$ cat config.mk
export PLATFORM = asap7
export DESIGN_NAME = fifo_wr_arbiter_flat
export DESIGN_NICKNAME = d
export VERILOG_FILES = /design/src/rtl/fifo_wr_arbiter_if.sv /design/src/rtl/fifo_wr_arbiter.sv /design/src/flat_wrapper.sv
export SDC_FILE = /design/constraint.sdc
export NUM_CORES = 1
export LEC_CHECK = 0
export ABC_AREA = 1
export BUFFER_PORTS_ARGS = -buffer_cell BUFx2_ASAP7_75t_R
export CORE_ASPECT_RATIO = 2
export CORE_UTILIZATION = 50
export CORNER = WC
export DETAILED_ROUTE_END_ITERATION = 12
export MAX_ROUTING_LAYER = M5
export PLACE_DENSITY = 0.76
export SYNTH_ARGS = -nofsm -noshare
export SYNTH_HDL_FRONTEND = slang
export SYNTH_SLANG_ARGS = --single-unit
export TNS_END_PERCENT = 50
$ cat constraint.sdc
# times in ps, capacitances in fF
create_clock -name wclk -period 654 [get_ports wclk]
set_input_delay 65.4 -clock wclk [delete_from_list [all_inputs] [get_ports wclk]]
set_output_delay 65.4 -clock wclk [all_outputs]
set_load 5 [all_outputs]
$ cat src/rtl/fifo_wr_arbiter_if.sv
// Requester/FIFO-write bundle shared between the requesters, the FIFO write
// side and the round-robin write arbiter.
//   master : the arbiter (drives the FIFO write port and the acks)
//   slave  : the environment (requesters plus FIFO status flags)
interface fifo_wr_arbiter_if #(
    parameter int DSIZE = 8,
    parameter int NREQ  = 4
) ();
    logic [NREQ-1:0]         req;
    logic [NREQ*DSIZE-1:0]   req_data;
    logic [NREQ-1:0]         ack;
    logic                    wfull;
    logic                    tfull;
    logic                    winc;
    logic [DSIZE-1:0]        wdata;
    logic                    gnt_valid;
    logic [$clog2(NREQ)-1:0] gnt_id;
    logic [15:0]             words_wr;

    modport master (
        input  req, req_data, wfull, tfull,
        output ack, winc, wdata, gnt_valid, gnt_id, words_wr
    );

    modport slave (
        output req, req_data, wfull, tfull,
        input  ack, winc, wdata, gnt_valid, gnt_id, words_wr
    );
endinterface

$ cat src/rtl/fifo_wr_arbiter.sv
// Round-robin arbiter sharing the FIFO write port among NREQ requesters.
// A grant lasts up to BURST words (1 word when the FIFO is 3/4 full at
// arbitration time), stalls on wfull, and ends early if the owner drops req.
// Write-side outputs are combinational from registered state, so an
// asynchronous reset removes winc/ack immediately.
module fifo_wr_arbiter #(
    parameter int DSIZE = 8,
    parameter int NREQ  = 4,
    parameter int BURST = 4
) (
    input  logic              wclk,
    input  logic              wrst,
    fifo_wr_arbiter_if.master bus
);
    localparam int             IDW       = $clog2(NREQ);
    localparam logic [7:0]     BURST_LIM = 8'(BURST);
    localparam logic [IDW-1:0] LAST_ID   = IDW'(NREQ - 1);
    localparam logic [IDW:0]   NREQ_W    = (IDW + 1)'(NREQ);

    typedef enum logic {IDLE, GRANT} state_t;

    state_t         state_reg, state_next;
    logic [IDW-1:0] rr_ptr_reg, rr_ptr_next;
    logic [IDW-1:0] gnt_id_reg, gnt_id_next;
    logic [7:0]     burst_cnt_reg, burst_cnt_next;
    logic [7:0]     limit_reg, limit_next;
    logic [15:0]    words_wr_reg, words_wr_next;

    wire  [IDW-1:0]   cand_idx [NREQ];
    wire  [NREQ-1:0]  cand_req;
    wire  [DSIZE-1:0] req_word [NREQ];
    wire  [NREQ-1:0]  id_onehot;
    logic [IDW-1:0]   pick_idx;
    logic [IDW-1:0]   gnt_id_inc;
    logic             winc_int;
    logic             gnt_active;

    // Per-slot helpers: scan order starting at rr_ptr (explicit modulo so a
    // non-power-of-2 NREQ wraps correctly), word slices, one-hot of gnt_id.
    genvar gi;
    generate
        for (gi = 0; gi < NREQ; gi++) begin : g_slot
            wire [IDW:0] sum = {1'b0, rr_ptr_reg} + (IDW + 1)'(gi);
            wire [IDW:0] wrapped = sum - NREQ_W;
            assign cand_idx[gi]  = (sum >= NREQ_W) ? wrapped[IDW-1:0] : sum[IDW-1:0];
            assign cand_req[gi]  = bus.req[cand_idx[gi]];
            assign req_word[gi]  = bus.req_data[gi*DSIZE +: DSIZE];
            assign id_onehot[gi] = (gnt_id_reg == IDW'(gi));
        end
    endgenerate

    // Pick the first requesting slot in rotated order (slot 0 = rr_ptr).
    always_comb begin
        pick_idx = rr_ptr_reg;
        for (int k = NREQ - 1; k >= 0; k--) begin
            if (cand_req[k]) begin
                pick_idx = cand_idx[k];
            end
        end
    end

    // Pointer value that gives the just-finished owner lowest priority.
    always_comb begin
        gnt_id_inc = (gnt_id_reg == LAST_ID) ? '0 : gnt_id_reg + 1'b1;
    end

    // FIFO write port and acks, driven only while a grant is active.
    always_comb begin
        gnt_active    = (state_reg == GRANT);
        winc_int      = gnt_active & bus.req[gnt_id_reg] & ~bus.wfull;
        bus.winc      = winc_int;
        bus.gnt_valid = gnt_active;
        bus.wdata     = gnt_active ? req_word[gnt_id_reg] : '0;
        bus.ack       = winc_int ? id_onehot : '0;
        bus.gnt_id    = gnt_id_reg;
        bus.words_wr  = words_wr_reg;
    end

    // Next-state logic: arbitrate in IDLE, count/stall/finish bursts in GRANT.
    always_comb begin
        state_next     = state_reg;
        rr_ptr_next    = rr_ptr_reg;
        gnt_id_next    = gnt_id_reg;
        burst_cnt_next = burst_cnt_reg;
        limit_next     = limit_reg;
        words_wr_next  = words_wr_reg;

        if (winc_int && (words_wr_reg != 16'hFFFF)) begin
            words_wr_next = words_wr_reg + 16'd1;
        end

        case (state_reg)
            IDLE: begin
                if (|bus.req) begin
                    gnt_id_next    = pick_idx;
                    burst_cnt_next = '0;
                    limit_next     = bus.tfull ? 8'd1 : BURST_LIM;
                    state_next     = GRANT;
                end
            end
            GRANT: begin
                if (!bus.req[gnt_id_reg]) begin
                    state_next  = IDLE;
                    rr_ptr_next = gnt_id_inc;
                end else if (winc_int) begin
                    if (burst_cnt_reg == limit_reg - 8'd1) begin
                        state_next  = IDLE;
                        rr_ptr_next = gnt_id_inc;
                    end else begin
                        burst_cnt_next = burst_cnt_reg + 8'd1;
                    end
                end
                // wfull with req held: everything frozen, grant kept.
            end
            default: state_next = IDLE;
        endcase
    end

    // State register with asynchronous reset.
    always_ff @(posedge wclk or posedge wrst) begin
        if (wrst) begin
            state_reg     <= IDLE;
            rr_ptr_reg    <= '0;
            gnt_id_reg    <= '0;
            burst_cnt_reg <= '0;
            limit_reg     <= BURST_LIM;
            words_wr_reg  <= '0;
        end else begin
            state_reg     <= state_next;
            rr_ptr_reg    <= rr_ptr_next;
            gnt_id_reg    <= gnt_id_next;
            burst_cnt_reg <= burst_cnt_next;
            limit_reg     <= limit_next;
            words_wr_reg  <= words_wr_next;
        end
    end
endmodule

$ cat src/flat_wrapper.sv
// flat-port wrapper written by rule: the top's interface ports become plain ports
module fifo_wr_arbiter_flat 
#(
    parameter int DSIZE = 8,
    parameter int NREQ  = 4,
    parameter int BURST = 4
)
  (wclk, wrst, bus_req, bus_req_data, bus_wfull, bus_tfull, bus_ack, bus_winc, bus_wdata, bus_gnt_valid, bus_gnt_id, bus_words_wr);
  fifo_wr_arbiter_if #(.DSIZE(DSIZE), .NREQ(NREQ)) bus_i ();
  input  logic wclk;
  input  logic wrst;
  input wire logic [$bits(bus_i.req)-1:0] bus_req;
  input wire logic [$bits(bus_i.req_data)-1:0] bus_req_data;
  input wire logic [$bits(bus_i.wfull)-1:0] bus_wfull;
  input wire logic [$bits(bus_i.tfull)-1:0] bus_tfull;
  output wire logic [$bits(bus_i.ack)-1:0] bus_ack;
  output wire logic [$bits(bus_i.winc)-1:0] bus_winc;
  output wire logic [$bits(bus_i.wdata)-1:0] bus_wdata;
  output wire logic [$bits(bus_i.gnt_valid)-1:0] bus_gnt_valid;
  output wire logic [$bits(bus_i.gnt_id)-1:0] bus_gnt_id;
  output wire logic [$bits(bus_i.words_wr)-1:0] bus_words_wr;
  assign bus_i.req = bus_req;
  assign bus_i.req_data = bus_req_data;
  assign bus_i.wfull = bus_wfull;
  assign bus_i.tfull = bus_tfull;
  assign bus_ack = bus_i.ack;
  assign bus_winc = bus_i.winc;
  assign bus_wdata = bus_i.wdata;
  assign bus_gnt_valid = bus_i.gnt_valid;
  assign bus_gnt_id = bus_i.gnt_id;
  assign bus_words_wr = bus_i.words_wr;
  fifo_wr_arbiter #(.DSIZE(DSIZE), .NREQ(NREQ), .BURST(BURST)) u_core (.wclk(wclk), .wrst(wrst), .bus(bus_i));
endmodule
==> run_results.csv, run 1 <==
group,metric,value,unit
run_status,status,"complete, no violations",
clocking,root_buffer,"BUFx4",
synth,synth_seq_cells,31,
critical_path,endpoint_kind,"output port",
layout,drive_gt1_frac,0.3672,
clocking,cts-hold-fix-buffers,0,
synth,synth_top_cell_area_share,0.2963,
clocking,cts.path.max_buffers,2,
detailed_routing,via_per_inst,5.693,
detailed_routing,via_count,2818,
detailed_routing,drc,0,
sta,relSlewSlack,0.3190,
min_path,hold_path_class,"in -> reg",
global_routing,grt_overflow_total,0,
detailed_routing,wl_m3,465,um
global_routing,grt_start_max_net_pins,32,
layout,area_growth,22.28,%
clocking,cts_buffers,5,
layout,utilization,0.6233,
clocking,cts_max_level,2,
layout,fin_cells,495,
synth,seq_area_frac_synth,0.2963,
power,power,0.0002947,W
synth,avgSynthCellArea,0.1292,um^2
synth,synth_top_cell_by_area,"DFFASRHQNx1",
min_path,min-delay-start,"bus_tfull",
sta,rsz0062_at_grt,"no",
placed_design,hpwlAfterDp,660.1,um
placed_design,port_buffers,71,
synth,synth_warnings,1,
placed_design,dp_cells,488,
layout,antenna_cells,0,
detailed_routing,wl_m2,224,um
clocking,clk_latency,77,ps
floorplanning,dieWidth,8.297,um
floorplanning,fp.coreArea,77.80,um^2
power,ir_drop,1528,uV
detailed_routing,wire_per_inst,1.586,um
synth,synthCells,307,
sta,fin_crit_sh,0.8859,
sta,drv_slew,0,
detailed_routing,final_antenna_net_count,0,
power,p_leak,512.1,nW
clocking,cts_setup_buffers,0,
sta,hold_ws,24.59,ps
floorplanning,start_util,0.5097,
global_routing,first_global_vias,2917,
detailed_routing,drt_iter0_markers,18,
floorplanning,rows,46,
sta,period_needed,579.4,ps
critical_path,cp_data_arrival_time,514,ps
synth,synth_area,39.66,um^2
sta,finalHoldViolCount,0,
synth,async_flop_share,1.000,
clocking,path_clk_slew,28,ps
clocking,cts_tree,"done",
floorplanning,fp.dieH,14.59,um
job,drv_cap,0,
synth,synth_cell_types,28,
global_routing,grt_pass1_wl,1308,um
sta,finClkSkew,5.632,ps
floorplanning,dieArea,121.1,um^2
layout,largest_register_ffs,16,
layout,nNetsFinal,443,
synth,synth_area_leaders,"DFFASRHQNx1 (30%), NAND2x1 (9.0%), OAI21x1 (8.8%), NOR2x1 (7.5%), AO22x1 (5.3%)",
sta,clock.fmax,1726,MHz
power,p_per_area,6078,mW/mm^2
sta,setup_viol,0,
detailed_routing,dr.pass1.iters,3,
critical_path,reg2reg_from,"u_core.bus.gnt_id[0]$_DFFE_PP0P_",
layout,fill_cells,470,
synth,synth_ff_type,"DFFASRHQNx1",
placed_design,place_congestion,0.6276,
critical_path,critPathKind,"reg -> out",
detailed_routing,wirelength,785,um
critical_path,worstPathRequired,589,ps
clocking,cts_resized,0,
critical_path,crit_fanout,11,
critical_path,cp-start-kind,"flop",
detailed_routing,wl_m4,31,um
floorplanning,io_pins,72,
critical_path,cp-startpoint,"u_core.bus.gnt_id[0]$_DFFE_PP0P_",
sta,tightest_slew,217.9,ps
global_routing,globalRouteTotalUtil,0.1121,
clocking,clkSinkCount,31,
sta,setup-tns-final,0,ps
-- per-stage QoR --
| step | setup slack, ps | instance area (um^2) |
|---|---|---|
| floorplan | 165.8 | 40.97 |
| global placement | 110.2 | 47.60 |
| detailed placement | 96.85 | 47.60 |
| CTS | 72.36 | 48.49 |
| global route | 56.23 | 48.49 |
| finish | 74.61 | 48.49 |
-- logic make-up (layout without fill, tap and decap cells) --
group	count (synthesis)	count (layout)	synth area share
compound gates	83	83	0.2404
xor+xnor	15	15	0.06066
buf+inv	55	121	0.09007
flops	31	31	0.2963
other cells	1	31	0.001103
simple gates	122	122	0.3114
-- synthesized netlist by cell type, types with 3 or more instances --
library cell and instances:
BUFx6f 3, AO21x1 11, DFFASRHQNx1 31, XOR2x2 13, AND3x1 5, AOI22x1 3
AND2x2 16, OA21x2 12, NOR3x1 5, OAI21x1 30, NOR2x1 34, INVx1 28
AO22x1 16, INVx2 9, NAND3x1 9, BUFx2 9, AOI21x1 10, NAND2x2 9
NAND2x1 41
-- path summary, 6_finish.rpt --
kind / endpoint / slack, ps / depth (start not counted)
worst max register to register: u_core.bus.words_wr[12]$_DFFE_PP0P_ / 99 / 9
worst min-delay path: u_core.limit_reg[2]$_DFFE_PP1P_ / 25 / 3
max in group asynchronous: u_core.limit_reg[2]$_DFFE_PP1P_ / 517 / 2
worst max-delay path: bus_ack[1] / 75 / 7
worst min register to register: u_core.bus.words_wr[14]$_DFFE_PP0P_ / 90 / 1
min in group asynchronous: u_core.bus.words_wr[1]$_DFFE_PP0P_ / 37 / 2
-- layer usage --
layer  track usage  up-vias  part of all wire
M1               -     1148                 -
M2          0.1346     1498              0.29
M3          0.2091      108              0.59
M4         0.01667       64             0.039
M5         0.05122        0             0.082
M6               -        0                 0
M7               -        -                 0
-- layout make-up --
type / count / area (um^2) / share of cell area
Multi-Input combinational cell: 220 / 24.29 / 0.5009
Sequential cell: 31 / 11.75 / 0.2423
Timing Repair Buffer: 74 / 5.468 / 0.1127
Tap cell: 92 / 2.683 / 0.05532
Inverter: 40 / 2.056 / 0.04239
Tie cell: 31 / 1.356 / 0.02796
Clock buffer: 7 / 0.8894 / 0.01834
-- where the power goes --
part	leakage (nW)	switching (W)	total, W	internal (W)
Sequential	62.5	0.0000205	0.0000670	0.0000465
Clock	15.8	0.0000140	0.0000338	0.0000198
Combinational	434	0.000118	0.000194	0.0000757
Total	512	0.000152	0.000295	0.000142
-- layout by cell type, fill, tap and decap left out, types with 3 or more instances in the layout --
| cell type | n |
|---|---|
| NAND2x1 | 41 |
| INVx1 | 27 |
| NOR3x1 | 5 |
| BUFx2 | 73 |
| TIEHIx1 | 31 |
| OA21x2 | 12 |
| AOI22x1 | 3 |
| DFFASRHQNx1 | 31 |
| AOI21x1 | 10 |
| INVx2 | 10 |
| BUFx4 | 5 |
| AND3x1 | 5 |
| NOR2x1 | 34 |
| XOR2x2 | 13 |
| NAND2x2 | 9 |
| AO21x1 | 11 |
| NAND3x1 | 9 |
| AND2x2 | 16 |
| AO22x1 | 16 |
| OAI21x1 | 30 |
-- worst max-delay path, cell delays in order, from the launching register on --
cell	delay (ps)
DFFASRHQNx1	143
AND2x2	73
AOI22x1	37
INVx1	21
OAI21x1	53
INVx5	29
AND2x2	37
BUFx2	42
(Power assumes the default switching activity.)
==> inputs of run 2 (changes only) <==
Settings changed: RECOVER_POWER set to 100.
==> run_results.csv, run 2 (same netlist as run 1, synthesis figures left out) <==
group,metric,value,unit
floorplanning,start_util,0.5097,
critical_path,critPathKind,"reg -> out",
critical_path,endpoint_kind,"output port",
sta,rsz0062_at_grt,"no",
placed_design,place_congestion,0.6276,
clocking,cts_setup_buffers,0,
sta,finalHoldViolCount,0,
run_status,status,"finished with violations",
power,comb_power_share,0.657,
critical_path,worstPathRequired,589,ps
power,switching_power,0.0001512,W
sta,period_needed,579.4,ps
detailed_routing,dr.pass1.iters,3,
critical_path,reg2reg_depth,9,
run_status,violations,"slew limit",
critical_path,reg2reg_from,"u_core.bus.gnt_id[0]$_DFFE_PP0P_",
sta,tightest_slew,421.2,ps
sta,setup-tns-final,0,ps
critical_path,max_stage_delay,143,ps
critical_path,cp_data_arrival_time,514,ps
detailed_routing,wl_m2,226,um
detailed_routing,top_layer_used,"M5",
critical_path,r2r_setup_slack,104,ps
critical_path,cp-startpoint,"u_core.bus.gnt_id[0]$_DFFE_PP0P_",
clocking,path_clk_slew,28,ps
power,ir_drop,1524,uV
sta,clock.fmax,1726,MHz
job,drv_cap,0,
placed_design,dp_cells,488,
global_routing,globalRouteTotalUtil,0.1121,
power,pwr-share-clk,0.115,
layout,largest_register_ffs,16,
clocking,cts-hold-fix-buffers,0,
clocking,cts_buffers,5,
global_routing,grt_overflow_total,0,
placed_design,port_buffers,71,
detailed_routing,wl_m3,465,um
clocking,clk_latency,77,ps
floorplanning,dieWidth,8.297,um
sta,hold_ws,24.59,ps
clocking,cts_resized,0,
power,p_leak,499.5,nW
detailed_routing,wl_m4,31,um
clocking,cts_max_level,2,
power,p_sw_frac,0.5149,
detailed_routing,wire_per_inst,1.590,um
power,seq_power_share,0.228,
power,power.internal,0.0001419,W
global_routing,grt_pass1_wl,1308,um
floorplanning,fp.dieH,14.59,um
detailed_routing,final_antenna_net_count,0,
critical_path,path_cells,"AND2x2 > AOI22x1 > INVx1 > OAI21x1 > INVx5 > AND2x2 > BUFx2",
layout,fin_cells,495,
min_path,hold_path_class,"in -> reg",
sta,drv_slew,32,
sta,setup_viol,0,
critical_path,reg2reg_to,"u_core.bus.words_wr[7]$_DFFE_PP0P_",
floorplanning,dieArea,121.1,um^2
critical_path,crit_fanout,11,
power,p_per_area,6114,mW/mm^2
layout,area_growth,21.06,%
detailed_routing,drc,0,
layout,antenna_cells,0,
clocking,clkSinkCount,31,
layout,layout_common_cells,"BUFx2 (73), NAND2x1 (47), INVx1 (36)",
placed_design,hpwlAfterDp,660.1,um
sta,fin_crit_sh,0.8859,
global_routing,grt_start_max_net_pins,32,
layout,drive_gt1_frac,0.3300,
power,power,0.0002935,W
clocking,cts_tree,"done",
critical_path,cp-start-kind,"flop",
detailed_routing,via_per_inst,5.695,
layout,nNetsFinal,443,
critical_path,crit_top_cell,"AND2x2",
layout,utilization,0.6171,
global_routing,first_global_vias,2917,
floorplanning,fp.coreArea,77.80,um^2
critical_path,cpMaxStageDelayCell,"DFFASRHQNx1",
critical_path,crit_end,"bus_ack[1]",
clocking,cts.path.max_buffers,2,
clocking,root_buffer,"BUFx4",
floorplanning,rows,46,
layout,layout_commonest_cell,"BUFx2",
sta,finClkSkew,5.543,ps
floorplanning,io_pins,72,
detailed_routing,drt_iter0_markers,18,
detailed_routing,via_count,2819,
sta,relSlewSlack,-0.3163,
detailed_routing,wirelength,787,um
-- run 2: cell count changes in the layout (fill, tap and decap cells not counted) --
cell	before	now
INVx1	27	36
NAND2x2	9	3
NAND2x1	41	47
INVx2	10	1
-- run 2: how the worst min path moves through the flow --
stage	to	startpoint	depth (start not counted)	slack, ps
global route	u_core.limit_reg[2]$_DFFE_PP1P_	bus_tfull	3	21
detailed placement	u_core.bus.words_wr[14]$_DFFE_PP0P_	u_core.bus.words_wr[15]$_DFFE_PP0P_	1	92
finish	u_core.limit_reg[2]$_DFFE_PP1P_	bus_tfull	3	25
CTS	u_core.limit_reg[2]$_DFFE_PP1P_	bus_tfull	3	22
floorplan	u_core.limit_reg[2]$_DFFE_PP1P_	bus_tfull	2	86
global placement	u_core.bus.words_wr[14]$_DFFE_PP0P_	u_core.bus.words_wr[15]$_DFFE_PP0P_	1	92
-- run 2: power by group through the flow --
stage | Combinational, W | Sequential [W] | Clock [W]
2_1_floorplan | 0.000183 | 0.0000559 | 0
3_3_place_gp | 0.000193 | 0.0000675 | 0
3_5_place_dp | 0.000195 | 0.0000678 | 0
4_1_cts | 0.000195 | 0.0000671 | 0.0000345
5_1_grt | 0.000202 | 0.0000684 | 0.0000358
6_report | 0.000193 | 0.0000669 | 0.0000338
-- run 2: cell type report --
type	instances	area, um^2
clock buffers	7	0.8894
fillers	479	29.79
inverters	40	1.925
multi-input cells	220	23.94
flip-flops and latches	31	11.75
well taps	92	2.683
tie cells	31	1.356
repair buffers	74	5.468
-- run 2: critical path, delay by kind of cell, from the launching register on --
family / cells / cell delay [ps]
flip-flops: 1 / 143
buffers and inverters: 3 / 92
AND/OR/NAND/NOR: 2 / 110
AO/OA/AOI/OAI: 2 / 90
-- run 2: metal layers --
metal	GRT usage	vias up
M7	-	-
M6	-	0
M5	0.05122	0
M4	0.01667	64
M3	0.2091	108
M2	0.1346	1499
M1	-	1148
-- run 2: metrics by stage --
step,cell area [um^2],worst slack [ps]
finish,48.01,74.60
global route,48.01,56.23
CTS,48.49,72.36
detailed placement,47.60,96.85
global placement,47.60,110.2
floorplan,40.97,165.8
==> inputs of run 3 (changes only) <==
Settings changed: CTS_BUF_LIST set to BUFx2_ASAP7_75t_R BUFx4_ASAP7_75t_R BUFx8_ASAP7_75t_R.
==> run_results.csv, run 3 (same netlist as run 1, synthesis figures left out) <==
group,metric,value,unit
detailed_routing,drt_iter0_markers,20,
sta,fin_crit_sh,0.8857,
global_routing,globalRouteTotalUtil,0.1122,
power,power,0.0002890,W
detailed_routing,drc,0,
clocking,path_clk_slew,28,ps
critical_path,cp-start-kind,"flop",
detailed_routing,dr.pass1.iters,3,
placed_design,place_congestion,0.6276,
detailed_routing,wire_per_inst,1.590,um
sta,finClkSkew,5.729,ps
clocking,cts_buffers,5,
clocking,cts-hold-fix-buffers,0,
run_status,status,"finished with violations",
power,p_leak,496.0,nW
sta,drv_slew,32,
clocking,clk_latency,78,ps
power,ir_drop,1527,uV
clocking,cts.path.max_buffers,2,
sta,clock.fmax,1726,MHz
detailed_routing,via_per_inst,5.673,
detailed_routing,via_count,2808,
sta,setup_viol,0,
power,p_per_area,6038,mW/mm^2
sta,rsz0062_at_grt,"no",
job,drv_cap,0,
sta,finalHoldViolCount,0,
detailed_routing,final_antenna_net_count,0,
run_status,violations,"slew limit",
critical_path,critPathKind,"reg -> out",
clocking,cts_max_level,2,
global_routing,grt_pass1_wl,1308,um
critical_path,cp_data_arrival_time,514,ps
floorplanning,fp.coreArea,77.80,um^2
layout,layout_common_cells,"BUFx2 (73), NAND2x1 (47), INVx1 (36)",
sta,tightest_slew,413.6,ps
critical_path,r2r_setup_slack,103,ps
floorplanning,dieArea,121.1,um^2
layout,layout_commonest_cell,"BUFx2",
layout,multi_input_area,23.94,um^2
sta,fin_ws,74.78,ps
sta,setup-tns-final,0,ps
global_routing,first_global_vias,2918,
placed_design,dp_cells,488,
floorplanning,io_pins,72,
layout,drive_gt1_frac,0.3300,
placed_design,hpwlAfterDp,660.1,um
sta,period_needed,579.2,ps
layout,utilization,0.6153,
floorplanning,start_util,0.5097,
critical_path,worstPathRequired,589,ps
clocking,cts_resized,0,
floorplanning,fp.dieH,14.59,um
placed_design,port_buffers,71,
sta,relSlewSlack,-0.2926,
layout,fin_cells,495,
global_routing,grt_overflow_total,0,
layout,fill_cells,481,
floorplanning,dieWidth,8.297,um
global_routing,grt_start_max_net_pins,32,
layout,area_growth,20.70,%
clocking,cts_setup_buffers,0,
clocking,clkSinkCount,31,
min_path,hold_path_class,"in -> reg",
detailed_routing,wirelength,787,um
floorplanning,rows,46,
layout,antenna_cells,0,
layout,nNetsFinal,443,
clocking,root_buffer,"BUFx4",
layout,largest_register_ffs,16,
critical_path,endpoint_kind,"output port",
clocking,cts_tree,"done",
placed_design,pre_cts_ws,96.85,ps
critical_path,crit_fanout,11,
layout,ff_latch_area,11.75,um^2
==> run 3: critical path, cell delays in order, from the launching register on <==
cell and delay (ps):
DFFASRHQNx1 143, AND2x2 73, AOI22x1 37, INVx1 21, OAI21x1 53, INVx5 29
AND2x2 37, BUFx2 42
==> run 3: area by class of cell <==
class | count | share of cell area
timing repair buffer | 74 | 0.1142
inverter | 40 | 0.04021
clock inverter | 1 | 0.001218
clock buffer | 6 | 0.01432
multi-input combinational | 220 | 0.5002
sequential | 31 | 0.2455
tie | 31 | 0.02833
tap | 92 | 0.05605
==> run 3: final timing paths <==
check,to,from,cells after the start
min reg2reg,u_core.bus.words_wr[14]$_DFFE_PP0P_,u_core.bus.words_wr[15]$_DFFE_PP0P_,1
min,u_core.limit_reg[2]$_DFFE_PP1P_,bus_tfull,3
min in group asynchronous,u_core.bus.words_wr[1]$_DFFE_PP0P_,wrst,2
max,bus_ack[1],u_core.bus.gnt_id[0]$_DFFE_PP0P_,7
max in group asynchronous,u_core.limit_reg[2]$_DFFE_PP1P_,wrst,2
max reg2reg,u_core.bus.words_wr[7]$_DFFE_PP0P_,u_core.bus.gnt_id[0]$_DFFE_PP0P_,9
==> run 3: power breakdown <==
group	total (W)	switching, W	internal, W
registers	0.0000669	0.0000204	0.0000465
clock network	0.0000292	0.0000141	0.0000151
logic	0.000193	0.000117	0.0000757
==> run 3: per-stage QoR <==
step | hold slack, ps | instance area (um^2)
after detailed placement | 92.42 | 47.60
final | 24.43 | 47.87
after global placement | 92.22 | 47.60
after floorplan | 85.80 | 40.97
after CTS | 21.59 | 48.35
after global routing | 21.01 | 47.87
==> run 3: layer usage <==
layer | track usage | vias up | wire length, um
M2 | 0.1349 | 1487 | 227
M3 | 0.2091 | 110 | 466
M5 | 0.05122 | 0 | 63
M4 | 0.01667 | 63 | 30
M6 | - | 0 | 0
M1 | - | 1148 | -
M7 | - | - | 0
